### config.mk
export PLATFORM = asap7
export DESIGN_NAME = mem_port_arb_flat
export DESIGN_NICKNAME = d
export VERILOG_FILES = /design/src/rtl/mem_port_arb_pkg.sv /design/src/rtl/mem_port_arb_if.sv /design/src/rtl/mem_port_arb_pick.sv /design/src/rtl/mem_port_arb.sv /design/src/flat_wrapper.sv
export SDC_FILE = /design/constraint.sdc
export NUM_CORES = 1
export LEC_CHECK = 0
export ABC_CLOCK_PERIOD_IN_PS = 180
export BUFFER_PORTS_ARGS = -buffer_cell BUFx2_ASAP7_75t_R
export CORE_MARGIN = 1.5
export CORE_UTILIZATION = 46
export CORNER = BC
export DETAILED_ROUTE_END_ITERATION = 12
export PLACE_DENSITY = 0.81
export SYNTH_ARGS = -nofsm -noshare
export SYNTH_HDL_FRONTEND = slang
export SYNTH_SLANG_ARGS = --single-unit
export TNS_END_PERCENT = 1
### constraint.sdc
# times in ps, capacitances in fF
create_clock -name clk_i -period 180 [get_ports clk_i]
set_input_delay 36 -clock clk_i [delete_from_list [all_inputs] [get_ports clk_i]]
set_output_delay 36 -clock clk_i [all_outputs]
set_load 2 [all_outputs]
### src/rtl/mem_port_arb_pkg.sv
// Shared encodings and widths for the memory port arbiter.
package mem_port_arb_pkg;
    localparam int XLEN     = 32;
    localparam int STARVE_W = 4;

    typedef enum logic [1:0] {
        ARB_IDLE = 2'd0,
        ARB_REQ  = 2'd1,
        ARB_RSP  = 2'd2
    } arb_state_e;

    typedef enum logic {
        OWN_IF = 1'b0,
        OWN_LS = 1'b1
    } owner_e;
endpackage

### src/rtl/mem_port_arb_if.sv
// Memory bus side of the arbiter: request handshake plus the single response channel.
interface mem_port_arb_if import mem_port_arb_pkg::*; #(
    parameter int ADDR_W = XLEN,
    parameter int DATA_W = XLEN
);
    logic                  bus_valid_o;
    logic                  bus_ready_i;
    logic                  bus_we_o;
    logic [ADDR_W-1:0]     bus_addr_o;
    logic [DATA_W-1:0]     bus_wdata_o;
    logic [DATA_W/8-1:0]   bus_wstrb_o;
    logic                  bus_rsp_valid_i;
    logic [DATA_W-1:0]     bus_rdata_i;
    logic                  bus_err_i;

    modport master (
        output bus_valid_o, bus_we_o, bus_addr_o, bus_wdata_o, bus_wstrb_o,
        input  bus_ready_i, bus_rsp_valid_i, bus_rdata_i, bus_err_i
    );
    modport slave (
        input  bus_valid_o, bus_we_o, bus_addr_o, bus_wdata_o, bus_wstrb_o,
        output bus_ready_i, bus_rsp_valid_i, bus_rdata_i, bus_err_i
    );
endinterface

### src/rtl/mem_port_arb_pick.sv
// Combinational LS-priority pick with IF starvation override; also yields the next starve count.
module mem_arb_pick import mem_port_arb_pkg::*; #(
    parameter int STARVE_MAX = 4
) (
    input  logic                if_req_i,
    input  logic                ls_req_i,
    input  logic [STARVE_W-1:0] starve_cnt_i,
    output logic                any_req_o,
    output owner_e              winner_o,
    output logic [STARVE_W-1:0] starve_cnt_o
);
    logic starved;

    always_comb begin
        starved      = if_req_i && (starve_cnt_i == STARVE_W'(STARVE_MAX));
        any_req_o    = if_req_i | ls_req_i;
        winner_o     = (ls_req_i && !starved) ? OWN_LS : OWN_IF;
        starve_cnt_o = '0;
        // Only an LS win over a waiting IF ages the counter; anything else resets it.
        if (if_req_i && winner_o == OWN_LS)
            starve_cnt_o = (starve_cnt_i == '1) ? starve_cnt_i : starve_cnt_i + 1'b1;
    end
endmodule

### src/rtl/mem_port_arb.sv
// Single-outstanding arbiter sharing one memory port between instruction fetch and load/store.
module mem_port_arb import mem_port_arb_pkg::*; #(
    parameter int ADDR_W     = XLEN,
    parameter int DATA_W     = XLEN,
    parameter int STARVE_MAX = 4
) (
    input  logic                clk_i,
    input  logic                rst_n_i,
    input  logic                if_req_i,
    input  logic [ADDR_W-1:0]   if_addr_i,
    output logic                if_gnt_o,
    output logic                if_rsp_valid_o,
    output logic [DATA_W-1:0]   if_rdata_o,
    input  logic                ls_req_i,
    input  logic                ls_we_i,
    input  logic [ADDR_W-1:0]   ls_addr_i,
    input  logic [DATA_W-1:0]   ls_wdata_i,
    input  logic [DATA_W/8-1:0] ls_wstrb_i,
    output logic                ls_gnt_o,
    output logic                ls_rsp_valid_o,
    output logic [DATA_W-1:0]   ls_rdata_o,
    output logic                rsp_err_o,
    mem_port_arb_if.master      bus
);
    localparam int STRB_W = DATA_W / 8;

    arb_state_e          state_q, state_d;
    owner_e              owner_q, owner_d;
    logic [STARVE_W-1:0] starve_q, starve_d;
    logic                valid_q, valid_d;
    logic                we_q, we_d;
    logic [ADDR_W-1:0]   addr_q, addr_d;
    logic [DATA_W-1:0]   wdata_q, wdata_d;
    logic [STRB_W-1:0]   wstrb_q, wstrb_d;
    logic [DATA_W-1:0]   if_rdata_q, if_rdata_d;
    logic [DATA_W-1:0]   ls_rdata_q, ls_rdata_d;

    logic                any_req, gnt_any, rsp_fire;
    owner_e              pick_win;
    logic [STARVE_W-1:0] pick_starve;

    mem_arb_pick #(.STARVE_MAX(STARVE_MAX)) u_pick (
        .if_req_i     (if_req_i),
        .ls_req_i     (ls_req_i),
        .starve_cnt_i (starve_q),
        .any_req_o    (any_req),
        .winner_o     (pick_win),
        .starve_cnt_o (pick_starve)
    );

    assign rsp_fire = (state_q == ARB_RSP) && bus.bus_rsp_valid_i;

    always_comb begin
        state_d    = state_q;
        owner_d    = owner_q;
        starve_d   = starve_q;
        valid_d    = valid_q;
        we_d       = we_q;
        addr_d     = addr_q;
        wdata_d    = wdata_q;
        wstrb_d    = wstrb_q;
        if_rdata_d = if_rdata_q;
        ls_rdata_d = ls_rdata_q;
        gnt_any    = 1'b0;
        case (state_q)
            ARB_IDLE: begin
                starve_d = pick_starve;
                if (any_req) begin
                    gnt_any = 1'b1;
                    owner_d = pick_win;
                    valid_d = 1'b1;
                    state_d = ARB_REQ;
                    if (pick_win == OWN_LS) begin
                        we_d    = ls_we_i;
                        addr_d  = ls_addr_i;
                        wdata_d = ls_wdata_i;
                        wstrb_d = ls_wstrb_i;
                    end else begin
                        we_d    = 1'b0;
                        addr_d  = if_addr_i;
                        wdata_d = '0;
                        wstrb_d = '1;
                    end
                end
            end
            ARB_REQ: if (bus.bus_ready_i) begin
                valid_d = 1'b0;
                state_d = ARB_RSP;
            end
            ARB_RSP: if (bus.bus_rsp_valid_i) begin
                state_d = ARB_IDLE;
                if (owner_q == OWN_IF) if_rdata_d = bus.bus_rdata_i;
                else                   ls_rdata_d = bus.bus_rdata_i;
            end
            default: state_d = ARB_IDLE;
        endcase
    end

    always_ff @(posedge clk_i or negedge rst_n_i) begin
        if (!rst_n_i) begin
            state_q    <= ARB_IDLE;
            owner_q    <= OWN_IF;
            starve_q   <= '0;
            valid_q    <= 1'b0;
            we_q       <= 1'b0;
            addr_q     <= '0;
            wdata_q    <= '0;
            wstrb_q    <= '0;
            if_rdata_q <= '0;
            ls_rdata_q <= '0;
        end else begin
            state_q    <= state_d;
            owner_q    <= owner_d;
            starve_q   <= starve_d;
            valid_q    <= valid_d;
            we_q       <= we_d;
            addr_q     <= addr_d;
            wdata_q    <= wdata_d;
            wstrb_q    <= wstrb_d;
            if_rdata_q <= if_rdata_d;
            ls_rdata_q <= ls_rdata_d;
        end
    end

    // Grants are masked by reset so a requester waiting through reset never sees a stray pulse.
    assign if_gnt_o       = rst_n_i & gnt_any & (pick_win == OWN_IF);
    assign ls_gnt_o       = rst_n_i & gnt_any & (pick_win == OWN_LS);
    assign if_rsp_valid_o = rsp_fire & (owner_q == OWN_IF);
    assign ls_rsp_valid_o = rsp_fire & (owner_q == OWN_LS);
    assign if_rdata_o     = if_rsp_valid_o ? bus.bus_rdata_i : if_rdata_q;
    assign ls_rdata_o     = ls_rsp_valid_o ? bus.bus_rdata_i : ls_rdata_q;
    assign rsp_err_o      = rsp_fire & bus.bus_err_i;

    assign bus.bus_valid_o = valid_q;
    assign bus.bus_we_o    = we_q;
    assign bus.bus_addr_o  = addr_q;
    assign bus.bus_wdata_o = wdata_q;
    assign bus.bus_wstrb_o = wstrb_q;
endmodule

### src/flat_wrapper.sv
// flat-port wrapper written by rule: the top's interface ports become plain ports
module mem_port_arb_flat import mem_port_arb_pkg::*;
#(
    parameter int ADDR_W     = XLEN,
    parameter int DATA_W     = XLEN,
    parameter int STARVE_MAX = 4
)
  (clk_i, rst_n_i, if_req_i, if_addr_i, if_gnt_o, if_rsp_valid_o, if_rdata_o, ls_req_i, ls_we_i, ls_addr_i, ls_wdata_i, ls_wstrb_i, ls_gnt_o, ls_rsp_valid_o, ls_rdata_o, rsp_err_o, bus_bus_valid_o, bus_bus_we_o, bus_bus_addr_o, bus_bus_wdata_o, bus_bus_wstrb_o, bus_bus_ready_i, bus_bus_rsp_valid_i, bus_bus_rdata_i, bus_bus_err_i);
  mem_port_arb_if #(.ADDR_W(ADDR_W), .DATA_W(DATA_W)) bus_i ();
  input  logic clk_i;
  input  logic rst_n_i;
  input  logic if_req_i;
  input  logic [ADDR_W-1:0] if_addr_i;
  output logic if_gnt_o;
  output logic if_rsp_valid_o;
  output logic [DATA_W-1:0] if_rdata_o;
  input  logic ls_req_i;
  input  logic ls_we_i;
  input  logic [ADDR_W-1:0] ls_addr_i;
  input  logic [DATA_W-1:0] ls_wdata_i;
  input  logic [DATA_W/8-1:0] ls_wstrb_i;
  output logic ls_gnt_o;
  output logic ls_rsp_valid_o;
  output logic [DATA_W-1:0] ls_rdata_o;
  output logic rsp_err_o;
  output wire logic [$bits(bus_i.bus_valid_o)-1:0] bus_bus_valid_o;
  output wire logic [$bits(bus_i.bus_we_o)-1:0] bus_bus_we_o;
  output wire logic [$bits(bus_i.bus_addr_o)-1:0] bus_bus_addr_o;
  output wire logic [$bits(bus_i.bus_wdata_o)-1:0] bus_bus_wdata_o;
  output wire logic [$bits(bus_i.bus_wstrb_o)-1:0] bus_bus_wstrb_o;
  input wire logic [$bits(bus_i.bus_ready_i)-1:0] bus_bus_ready_i;
  input wire logic [$bits(bus_i.bus_rsp_valid_i)-1:0] bus_bus_rsp_valid_i;
  input wire logic [$bits(bus_i.bus_rdata_i)-1:0] bus_bus_rdata_i;
  input wire logic [$bits(bus_i.bus_err_i)-1:0] bus_bus_err_i;
  assign bus_bus_valid_o = bus_i.bus_valid_o;
  assign bus_bus_we_o = bus_i.bus_we_o;
  assign bus_bus_addr_o = bus_i.bus_addr_o;
  assign bus_bus_wdata_o = bus_i.bus_wdata_o;
  assign bus_bus_wstrb_o = bus_i.bus_wstrb_o;
  assign bus_i.bus_ready_i = bus_bus_ready_i;
  assign bus_i.bus_rsp_valid_i = bus_bus_rsp_valid_i;
  assign bus_i.bus_rdata_i = bus_bus_rdata_i;
  assign bus_i.bus_err_i = bus_bus_err_i;
  mem_port_arb #(.ADDR_W(ADDR_W), .DATA_W(DATA_W), .STARVE_MAX(STARVE_MAX)) u_core (.clk_i(clk_i), .rst_n_i(rst_n_i), .if_req_i(if_req_i), .if_addr_i(if_addr_i), .if_gnt_o(if_gnt_o), .if_rsp_valid_o(if_rsp_valid_o), .if_rdata_o(if_rdata_o), .ls_req_i(ls_req_i), .ls_we_i(ls_we_i), .ls_addr_i(ls_addr_i), .ls_wdata_i(ls_wdata_i), .ls_wstrb_i(ls_wstrb_i), .ls_gnt_o(ls_gnt_o), .ls_rsp_valid_o(ls_rsp_valid_o), .ls_rdata_o(ls_rdata_o), .rsp_err_o(rsp_err_o), .bus(bus_i));
endmodule
==> run_results.csv, run 1 <==
group,metric,value,unit
critical_path,timing.critical_path.slowest_stage_cell,"DFFASRHQNx1",
sta,finalMaxSlewViolations,0,
cells_and_area,design_area,144.4,µm²
yosys,synthSimpleGateAreaFrac,0.1811,
clock_network,clock_latency,62,ps
yosys,yosysWarnings,1,
clock_network,ctsLongestPathBuffers,2,
detailed_routing,drtAntennaViolNets,0,
detailed_routing,m2_length,829,µm
power,ir_drop,14.88,mV
yosys,synth-xor-area-share,0,
yosys,yosys-top-cells-area,"DFFASRHQNx1 57%, AO21x1 6.6%, NOR2x1 6.0%",
clock_network,cts_tree,"done",
global_route,first_global_vias,8057,
cells_and_area,drive_gt1_frac,0.4872,
detailed_routing,routed_wl,2766,µm
floorplanning,ios,279,
floorplanning,placeableCoreArea,199.4,µm²
floorplanning,die_x,17.25,µm
floorplanning,initial_utilization,0.4687,
yosys,synth_comb_area_leader,"simple AND/OR/NAND/NOR gates",
yosys,netlist_area,93.46,µm²
status,failed_checks,"negative setup slack",
detailed_routing,wl_per_cell,2.107,µm
run,maxCapViolations,0,
status,status,"finished, violations left",
placement,dpl.hpwl,1901,µm
sta,skew,3.462,ps
detailed_routing,dr.pass1.iters,4,
critical_path,required,144,ps
yosys,synth_top_cell_area_share,0.5719,
placement,place.gp.congestion,0.5721,
detailed_routing,m3_length,1357,µm
power,seqPwrFrac,0.317,
clock_network,root_buffer,"BUFx4",
cells_and_area,layout.nets,1336,
detailed_routing,via_per_inst,6.478,
power,power-per-cell-area,48870,mW/mm²
critical_path,end_kind,"output pin",
critical_path,critical_path_class,"flip-flop to output pin",
global_route,grt_pass1_wl,4136,µm
sta,setup_viol,127,
global_route,grt_remaining_overflow,0,
sta,finalHoldViolCount,0,
cells_and_area,fin_cells,1313,
cells_and_area,fillCellCount,944,
power,p_sw,2.477,mW
yosys,ys_seq_area_frac,0.5719,
sta,rsz0062_at_grt,"true",
cells_and_area,seq_area,53.45,µm²
critical_path,crit_chain,"INVx2 -> AND4x2 -> BUFx6f -> BUFx24 -> NOR2x1 -> AO21x1 -> BUFx3",
detailed_routing,drc,0,
clock_network,numCtsBuffers,17,
placement,dp.cells,1156,
cells_and_area,area_growth,54.52,%
clock_network,cts.clk_slew.worst_paths,13,ps
yosys,yosysTopAreaCell,"DFFASRHQNx1",
critical_path,crit_family,"buffers and inverters",
critical_path,crit_path_max_incr_delay,46,ps
placement,post_dp_cell_area,126.5,µm²
cells_and_area,diodes,0,
clock_network,cts.sinks,141,
detailed_routing,wl_m4,406,µm
critical_path,cp-start-kind,"flip-flop",
yosys,avgSynthCellArea,0.1537,µm²
sta,finalCritPeriodShare,1.492,
placement,dpl_worst_slack,-21.55,ps
floorplanning,die_h,17.25,µm
cells_and_area,layout_commonest_cell,"BUFx2",
power,swShare,0.3510,
yosys,synth_fa_ha_area_frac,0,
sta,fin_ws,-88.50,ps
power,power_frac_clock,0.171,
sta,finalHoldWorstSlack,1.549,ps
power,leakage,75.16,nW
global_route,grt.total_usage,0.1073,
critical_path,crit_fanout,7,
critical_path,crit_buf_inv,4,
power,power.internal,4.580,mW
cells_and_area,multiInputGateArea,32.41,µm²
clock_network,ctsHtreeMaxLevel,4,
detailed_routing,drt_iter0_drc,229,
yosys,ys_types,24,
detailed_routing,via_count,8506,
yosys,synth_seq_cells,141,
yosys,postSynthCellCount,608,
critical_path,arrival,233,ps
power,combinationalPowerShare,0.512,
cells_and_area,final_core_util,0.7243,
worst_hold_path,min_path_type,"primary input to flip-flop",
sta,tightest_slew,191.1,ps
yosys,synth_compound_area_frac,0.1637,
floorplanning,fp-row-count,52,
power,total_power,7.057,mW
placement,io_buffers,278,
floorplanning,design.die.area,297.7,µm²
sta,period_needed,268.5,ps
sta,tns,-5884,ps
global_route,grt_start_max_net_pins,97,
cells_and_area,final_cell_mix,"336 x BUFx2, 141 x DFFASRHQNx1, 141 x TIEHIx1",
sta,fmax,3724,MHz
sta,slew_headroom,0.4027,
power by group through the flow:
stage          Combinational, mW  Clock [mW]  Sequential [mW]
2_1_floorplan               2.07           0             2.25
3_3_place_gp                3.31           0             2.25
3_5_place_dp                3.34           0             2.26
4_1_cts                     3.52        1.21             2.23
5_1_grt                     3.76        1.25             2.26
6_report                    3.61        1.21             2.24
layer usage:
layer | GRT usage | part of all wire | vias up
M7 | 0 | 0 | -
M6 | 0 | 0 | 0
M5 | 0.04609 | 0.062 | 0
M4 | 0.06082 | 0.15 | 177
M3 | 0.2107 | 0.49 | 795
M2 | 0.2122 | 0.30 | 4420
M1 | - | - | 3114
what timing repair did:
item                                    in CTS  in global routing
hold buffers                                91                 27
resized for setup                           52                 26
endpoints found under the setup margin     127                138
setup buffers                                2                  2
pin swaps                                   12                 25
endpoints found under the hold margin       77                 32
gates cloned                                 1                  3
worst min-delay path, cell delays in order:
cell    delay, ps
BUFx2          11
AO21x1         16
BUFx3          13
cell type report:
cell class / instances / share of cell area
repair buffers: 477 / 0.2710
flip-flops and latches: 141 / 0.3701
tie cells: 141 / 0.04271
multi-input cells: 333 / 0.2244
clock inverters: 13 / 0.01868
inverters: 85 / 0.02595
clock buffers: 19 / 0.02615
well taps: 104 / 0.02100
final timing paths:
kind,slack [ps],start,depth (start not counted),endpoint
setup / recovery,-88,u_core.state_q[1],7,if_rdata_o[22]
hold / removal,2,bus_bus_rdata_i[29],3,u_core.ls_rdata_q[29]
max in group asynchronous,93,rst_n_i,4,u_core.ls_rdata_q[1]
setup reg to reg,-10,u_core.starve_q[2],5,u_core.bus.bus_addr_o[10]
hold reg to reg,39,u_core.bus.bus_wstrb_o[1],1,u_core.bus.bus_wstrb_o[1]
min in group asynchronous,9,rst_n_i,4,u_core.bus.bus_wdata_o[29]
synth_stat cells:
master / instances
OA211x2: 33
INVx2: 1
AND2x2: 34
INVx1: 84
BUFx4f: 4
NOR2x1: 64
OA21x2: 5
AO21x1: 70
OR3x1: 35
AND5x1: 2
BUFx6f: 3
AOI22x1: 5
OAI21x1: 2
AND2x4: 1
TIEHIx1: 1
AND3x1: 2
NAND2x1: 6
AO32x1: 33
BUFx3: 8
DFFASRHQNx1: 141
OR4x1: 3
AND4x1: 37
BUFx2: 33
OR5x2: 1
cells by family after synthesis:
family                 after synthesis
AND/OR/NAND/NOR                    185
AO/OA/AOI/OAI                      148
flip-flops                         141
buffers and inverters              133
other                                1
flip-flops by register name (all words and copies together) (netlist names):
register,flops
u_core.if_rdata_q,32
u_core.ls_rdata_q,32
u_core.bus.bus_we_o,1
u_core.bus.bus_valid_o,1
u_core.starve_q,4
u_core.bus.bus_wdata_o,32
u_core.bus.bus_wstrb_o,4
u_core.state_q,2
u_core.owner_q,1
u_core.bus.bus_addr_o,32
Power figures use the tool's default switching activity.
==> run 2, diff against run 1 <==
--- a/config.mk
+++ b/config.mk
@@ -5,13 +5,15 @@
 export SDC_FILE = /design/constraint.sdc
 export NUM_CORES = 1
 export LEC_CHECK = 0
+export ABC_AREA = 1
 export ABC_CLOCK_PERIOD_IN_PS = 180
 export BUFFER_PORTS_ARGS = -buffer_cell BUFx2_ASAP7_75t_R
+export CAP_MARGIN = 20
 export CORE_MARGIN = 1.5
 export CORE_UTILIZATION = 46
 export CORNER = BC
 export DETAILED_ROUTE_END_ITERATION = 12
-export PLACE_DENSITY = 0.81
+export PLACE_DENSITY = 0.8
 export SYNTH_ARGS = -nofsm -noshare
 export SYNTH_HDL_FRONTEND = slang
 export SYNTH_SLANG_ARGS = --single-unit
==> run 2 against run 1 <==
Synthesized cell count shrank 0.66%; design area grew 8.0%; largest cell class unchanged; maximum frequency grew 1.2%; largest power group unchanged; the flow finishes with violations (negative hold slack, negative setup slack); critical endpoint is now if_rdata_o[20]; non-clock buffer count grew 124.
==> run_results.csv, run 2 <==
group,metric,value,unit
yosys,yosys-top-cells-area,"DFFASRHQNx1 55%, NOR2x1 13%, AO21x1 5.4%",
placement,io_buffers,278,
floorplanning,ios,279,
yosys,ys_types,25,
yosys,ys.flop_type,"DFFASRHQNx1",
yosys,async_reset_ff_frac,1.000,
clock_network,cts.clk_slew.worst_paths,19,ps
yosys,netlist_area,96.46,µm²
detailed_routing,via_per_inst,6.173,
detailed_routing,m3_length,1563,µm
critical_path,r2r-end,"u_core.bus.bus_addr_o[0]",
clock_network,ctsHtreeMaxLevel,4,
status,failed_checks,"negative hold slack, negative setup slack",
floorplanning,die_h,17.48,µm
placement,place.gp.congestion,0.5656,
sta,finalHoldViolCount,5,
run,maxCapViolations,0,
yosys,synth_common_cells,"141 x DFFASRHQNx1, 138 x NOR2x1, 80 x INVx1, 60 x AO21x1, 40 x AO21x2",
sta,tightest_slew,195.2,ps
sta,rsz0062_at_grt,"true",
cells_and_area,design_area,155.9,µm²
floorplanning,design.die.area,305.6,µm²
worst_hold_path,min_path_type,"primary input to asynchronous set/reset pin",
sta,slew_headroom,0.3900,
detailed_routing,drt_iter0_drc,184,
critical_path,end_kind,"output pin",
sta,fmax,3770,MHz
sta,finalCritPeriodShare,1.474,
floorplanning,initial_utilization,0.4675,
global_route,grt_pass1_wl,4537,µm
floorplanning,placeableCoreArea,206.3,µm²
clock_network,numCtsBuffers,17,
yosys,synth_seq_cells,141,
clock_network,root_buffer,"BUFx4",
yosys,yosysTopAreaCell,"DFFASRHQNx1",
clock_network,cts.sinks,141,
sta,period_needed,265.3,ps
yosys,ys_seq_area_frac,0.5541,
cells_and_area,layout.nets,1470,
critical_path,crit_family,"buffers and inverters",
critical_path,crit_chain,"INVx2 -> AND3x4 -> NAND2x2 -> INVx3 -> BUFx6f -> NOR2x1 -> AO21x1 -> BUFx3",
clock_network,cts_tree,"done",
clock_network,clock_latency,62,ps
yosys,yosysWarnings,1,
sta,finalHoldWorstSlack,-1.520,ps
yosys,synth_top_cell_area_share,0.5541,
critical_path,arrival,229,ps
detailed_routing,via_count,8945,
detailed_routing,routed_wl,3062,µm
detailed_routing,wl_per_cell,2.113,µm
floorplanning,die_x,17.48,µm
critical_path,r2r_slack,-6,ps
yosys,postSynthCellCount,604,
sta,skew,4.432,ps
clock_network,ctsLongestPathBuffers,2,
yosys,post-synth-top-count-cell,"DFFASRHQNx1",
critical_path,required,144,ps
yosys,avgSynthCellArea,0.1597,µm²
cells_and_area,final_cell_mix,"448 x BUFx2, 141 x DFFASRHQNx1, 141 x TIEHIx1",
status,status,"finished, violations left",
detailed_routing,wl_m4,384,µm
sta,finalMaxSlewViolations,0,
detailed_routing,m2_length,890,µm
cells_and_area,area_growth,61.64,%
critical_path,crit_path_max_incr_delay,46,ps
critical_path,rr_startpoint,"u_core.starve_q[3]",
placement,dpl.hpwl,1877,µm
critical_path,ff2ff_path_depth,6,
global_route,grt_start_max_net_pins,84,
global_route,first_global_vias,8580,
critical_path,critical_path_class,"flip-flop to output pin",
power,ir_drop,14.73,mV
critical_path,timing.critical_path.slowest_stage_cell,"DFFASRHQNx1",
placement,post_dp_cell_area,127.2,µm²
cells_and_area,drive_gt1_frac,0.5190,
power,power-per-cell-area,47720,mW/mm²
cells_and_area,final_core_util,0.7557,
sta,setup_viol,110,
critical_path,cp-start-kind,"flip-flop",
detailed_routing,dr.pass1.iters,4,
floorplanning,fp-row-count,53,
global_route,grt.total_usage,0.1174,
critical_path,crit_fanout,7,
cells_and_area,diodes,0,
power,leakage,76.39,nW
cells_and_area,layout_commonest_cell,"BUFx2",
sta,fin_ws,-85.26,ps
detailed_routing,drc,0,
critical_path,crit_buf_inv,4,
detailed_routing,drtAntennaViolNets,0,
global_route,grt_remaining_overflow,0,
==> run 2: changes by cell type after synthesis, moves of 7 or more <==
cell / delta
OA211x2: -33
OAI21x1: +35
NAND2x1: +7
BUFx12f: +9
AND4x1: -37
OR3x1: -35
BUFx2: -30
AO21x2: +40
AO21x1: -10
OAI22x1: +32
NOR2x1: +74
AND2x2: -31
AO32x1: -33
==> run 2: cell families (layout without fill, tap and decap cells) <==
| logic type | Yosys count | after routing | synth area share |
|---|---|---|---|
| compound gates | 176 | 176 | 0.1995 |
| flops | 141 | 141 | 0.5541 |
| buf+inv | 121 | 720 | 0.09296 |
| simple gates | 164 | 164 | 0.1513 |
| xor+xnor | 1 | 1 | 0.001663 |
| other cells | 1 | 141 | 0.0004534 |
==> run 2: layout make-up <==
cell class              instances  area [µm²]
tie cells                     141       6.167
well taps                     106       3.091
flip-flops and latches        141       53.45
clock buffers                  18       3.543
multi-input cells             341       34.41
inverters                      85       3.864
clock inverters                14       2.756
fillers                       870       50.40
repair inverters                2      0.1750
repair buffers                601       48.46
==> run 2: worst max-delay path by stage <==
| stage | depth (start not counted) | endpoint | startpoint | slack (ps) |
|---|---|---|---|---|
| 6_report | 8 | if_rdata_o[20] | u_core.state_q[1] | -85 |
| 2_1_floorplan | 8 | if_rdata_o[0] | u_core.state_q[1] | -18 |
| 5_1_grt | 8 | if_rdata_o[20] | u_core.state_q[1] | -92 |
| 4_1_cts | 8 | if_rdata_o[19] | u_core.state_q[1] | -85 |
| 3_5_place_dp | 8 | if_rdata_o[24] | u_core.state_q[1] | -25 |
| 3_3_place_gp | 8 | if_rdata_o[24] | u_core.state_q[1] | -23 |
==> run 2: timing repair <==
item | CTS | global route
setup buffers | 4 | 7
hold endpoints to repair | 107 | 24
cloned | 14 | 0
hold buffers | 223 | 13
endpoints found under the setup margin | 88 | 144
resized for setup | 104 | 22
pin swaps | 3 | 4
==> run 2: layer usage <==
metal  global-route usage  vias up
M3                 0.2509      827
M6                      0        0
M4                0.04453      206
M1                      -     3230
M2                 0.2273     4678
M5                0.05110        4
M7                      0        -
==> run 2: metrics by stage <==
step                      hold WS (ps)  worst slack (ps)  TNS (ps)  std cells  power, mW
after floorplan                  19.10            -17.56    -930.7        744      4.553
after global placement           38.61            -22.70     -1342       1156      5.703
after global routing            0.1535            -91.86     -6392       1449      7.640
after CTS                      0.05384            -85.24     -5588       1429      7.262
after detailed placement         38.60            -24.83     -1428       1156      5.740
final                           -1.520            -85.26     -5664       1449      7.440
==> run 2: power by group <==
part	internal [mW]	switching (mW)	leakage, nW
combinational	2.05	1.84	55.5
sequential	2.00	0.367	16.3
clock	0.613	0.572	4.56
==> run 2: worst reg2reg max path, delay by kind of cell, from the launching register on <==
kind | cells | stage delay [ps]
AO/OA/AOI/OAI | 3 | 59
buffers and inverters | 1 | 37
flip-flops | 1 | 47
AND/OR/NAND/NOR | 2 | 27
==> run 3, diff against run 2 <==
--- a/config.mk
+++ b/config.mk
@@ -6,14 +6,15 @@
 export NUM_CORES = 1
 export LEC_CHECK = 0
 export ABC_AREA = 1
-export ABC_CLOCK_PERIOD_IN_PS = 180
+export ABC_CLOCK_PERIOD_IN_PS = 260
 export BUFFER_PORTS_ARGS = -buffer_cell BUFx2_ASAP7_75t_R
-export CAP_MARGIN = 20
+export CAP_MARGIN = 30
 export CORE_MARGIN = 1.5
-export CORE_UTILIZATION = 46
+export CORE_UTILIZATION = 50
 export CORNER = BC
 export DETAILED_ROUTE_END_ITERATION = 12
-export PLACE_DENSITY = 0.8
+export GPL_ROUTABILITY_DRIVEN = 0
+export PLACE_DENSITY = 0.83
 export SYNTH_ARGS = -nofsm -noshare
 export SYNTH_HDL_FRONTEND = slang
 export SYNTH_SLANG_ARGS = --single-unit
==> constraint.sdc (replaced) <==
# times in ps, capacitances in fF
create_clock -name clk_i -period 260 [get_ports clk_i]
set_input_delay 52 -clock clk_i [delete_from_list [all_inputs] [get_ports clk_i]]
set_output_delay 52 -clock clk_i [all_outputs]
set_load 2 [all_outputs]
==> run 3 against run 2 <==
The run ends with negative setup slack unresolved; flip-flop and latch count stayed put; largest power group unchanged; count of clock-buffer cells in the layout up 5; total power down 35%.
==> run_results.csv, run 3 (synthesis results as in run 2) <==
group,metric,value,unit
status,status,"finished, violations left",
placement,post_dp_cell_area,123.1,µm²
clock_network,clock_latency,61,ps
floorplanning,design.die.area,285.2,µm²
sta,fin_ws,-20.72,ps
critical_path,arrival,229,ps
sta,slew_headroom,0.2312,
power,power-per-cell-area,35350,mW/mm²
global_route,grt_remaining_overflow,0,
floorplanning,initial_utilization,0.5169,
sta,rsz0062_at_grt,"true",
cells_and_area,layout_commonest_cell,"BUFx2",
global_route,grtUsagem2,0.2186,
critical_path,end_kind,"output pin",
sta,skew,3.342,ps
placement,dpl.hpwl,1823,µm
detailed_routing,dr.pass1.iters,4,
clock_network,ctsLongestPathBuffers,2,
detailed_routing,routed_wl,2505,µm
cells_and_area,layout.nets,1232,
global_route,m3_usage,0.1904,
floorplanning,placeableCoreArea,186.6,µm²
sta,period_needed,280.7,ps
cells_and_area,diodes,0,
status,failed_checks,"negative setup slack",
global_route,grt_busiest_layer,"M2",
power,ir_drop,11.71,mV
detailed_routing,drtAntennaViolNets,0,
cells_and_area,final_cell_mix,"276 x BUFx2, 141 x DFFASRHQNx1, 141 x TIEHIx1",
sta,finalHoldViolCount,0,
detailed_routing,wl_per_cell,2.079,µm
clock_network,numCtsBuffers,17,
cells_and_area,drive_gt1_frac,0.4136,
sta,tightest_slew,246.0,ps
detailed_routing,drt_iter0_drc,204,
floorplanning,ios,279,
sta,finalHoldWorstSlack,3.024,ps
run,maxCapViolations,0,
floorplanning,fp-row-count,50,
critical_path,required,208,ps
sta,finalMaxSlewViolations,0,
sta,setup_viol,66,
global_route,grt_pass1_wl,3753,µm
cells_and_area,design_area,136.2,µm²
global_route,grt.total_usage,0.1037,
detailed_routing,via_per_inst,6.279,
detailed_routing,via_count,7566,
worst_hold_path,min_path_type,"primary input to flip-flop",
critical_path,cp-start-kind,"flip-flop",
floorplanning,die_x,16.89,µm
clock_network,cts.sinks,141,
sta,finalCritPeriodShare,1.080,
placement,io_buffers,278,
critical_path,critical_path_class,"flip-flop to output pin",
global_route,first_global_vias,6850,
power,leakage,64.21,nW
detailed_routing,drc,0,
cells_and_area,area_growth,41.16,%
clock_network,cts_tree,"done",
sta,fmax,3562,MHz
clock_network,ctsHtreeMaxLevel,4,
global_route,use_m4,0.05401,
clock_network,cts.clk_slew.worst_paths,13,ps
critical_path,crit_fanout,7,
global_route,grt_start_max_net_pins,116,
clock_network,root_buffer,"BUFx4",
floorplanning,die_h,16.89,µm
run 3: cell types whose count changed in the layout (fill, tap and decap cells not counted), sizes merged:
cell / previous run / this run
BUF: 619 / 385
CKINVDC: 6 / 1
INV: 95 / 96
run 3: final timing paths:
| kind | startpoint | endpoint | slack (ps) | cells past startpoint |
|---|---|---|---|---|
| worst max register to register | u_core.state_q[1] | u_core.bus.bus_wdata_o[16] | 28 | 7 |
| worst min register to register | u_core.bus.bus_valid_o | u_core.bus.bus_valid_o | 39 | 1 |
| worst min-delay path | ls_addr_i[5] | u_core.bus.bus_addr_o[5] | 3 | 3 |
| worst max-delay path | u_core.state_q[1] | if_rdata_o[4] | -21 | 8 |
| max in group asynchronous | rst_n_i | u_core.bus.bus_wdata_o[19] | 153 | 3 |
| min in group asynchronous | rst_n_i | u_core.bus.bus_addr_o[28] | 11 | 3 |
run 3: metrics by stage:
| stage | TNS [ps] | std cells | util | setup WS (ps) | power [mW] |
|---|---|---|---|---|---|
| 2_1_floorplan | 0 | 744 | - | 46.44 | 3.152 |
| 4_1_cts | -1140 | 1163 | 0.7116 | -21.96 | 4.779 |
| 3_5_place_dp | 0 | 1105 | 0.6597 | 13.90 | 3.775 |
| 3_3_place_gp | 0 | 1105 | 0.6597 | 13.91 | 3.753 |
| 5_1_grt | -1761 | 1205 | 0.7296 | -31.01 | 4.965 |
| 6_report | -1087 | 1205 | 0.7296 | -20.72 | 4.814 |
run 3: report_power, final:
part	leakage, nW	switching (mW)	internal [mW]	total, mW
logic	43.0	1.16	1.17	2.32
clock network	4.90	0.352	0.502	0.854
registers	16.3	0.246	1.39	1.64
run 3: layer usage:
layer  routed length (µm)  vias up
M7                      0        -
M6                      0        0
M5                    215        0
M4                    351      198
M3                   1141      687
M2                    796     3927
M1                      -     2754
run 3: critical path, stage by stage (launching register included):
cell and delay, ps:
DFFASRHQNx1 46, INVx2 10, AND3x4 22, NAND2x2 11, INVx4 16, BUFx6f 18
NOR2x1 7, AO21x2 20, BUFx3 14
run 3: layout make-up:
class                      count  area, µm²
tie                          141      6.167
timing repair inverter         3     0.1895
clock buffer                  23      4.491
timing repair buffer         362      29.64
fill                         889      50.46
tap                          100      2.916
multi-input combinational    341      34.38
sequential                   141      53.45
inverter                      85      3.864
clock inverter                 9      1.064
run 3: timing repair:
action                                 CTS  global route
endpoints found under the hold margin   12            40
gates resized for setup                 89             5
hold buffers                            12            41
pin swaps                                2             0
setup buffers                            4             1
gates cloned                            10             0
setup endpoints to repair               67            67
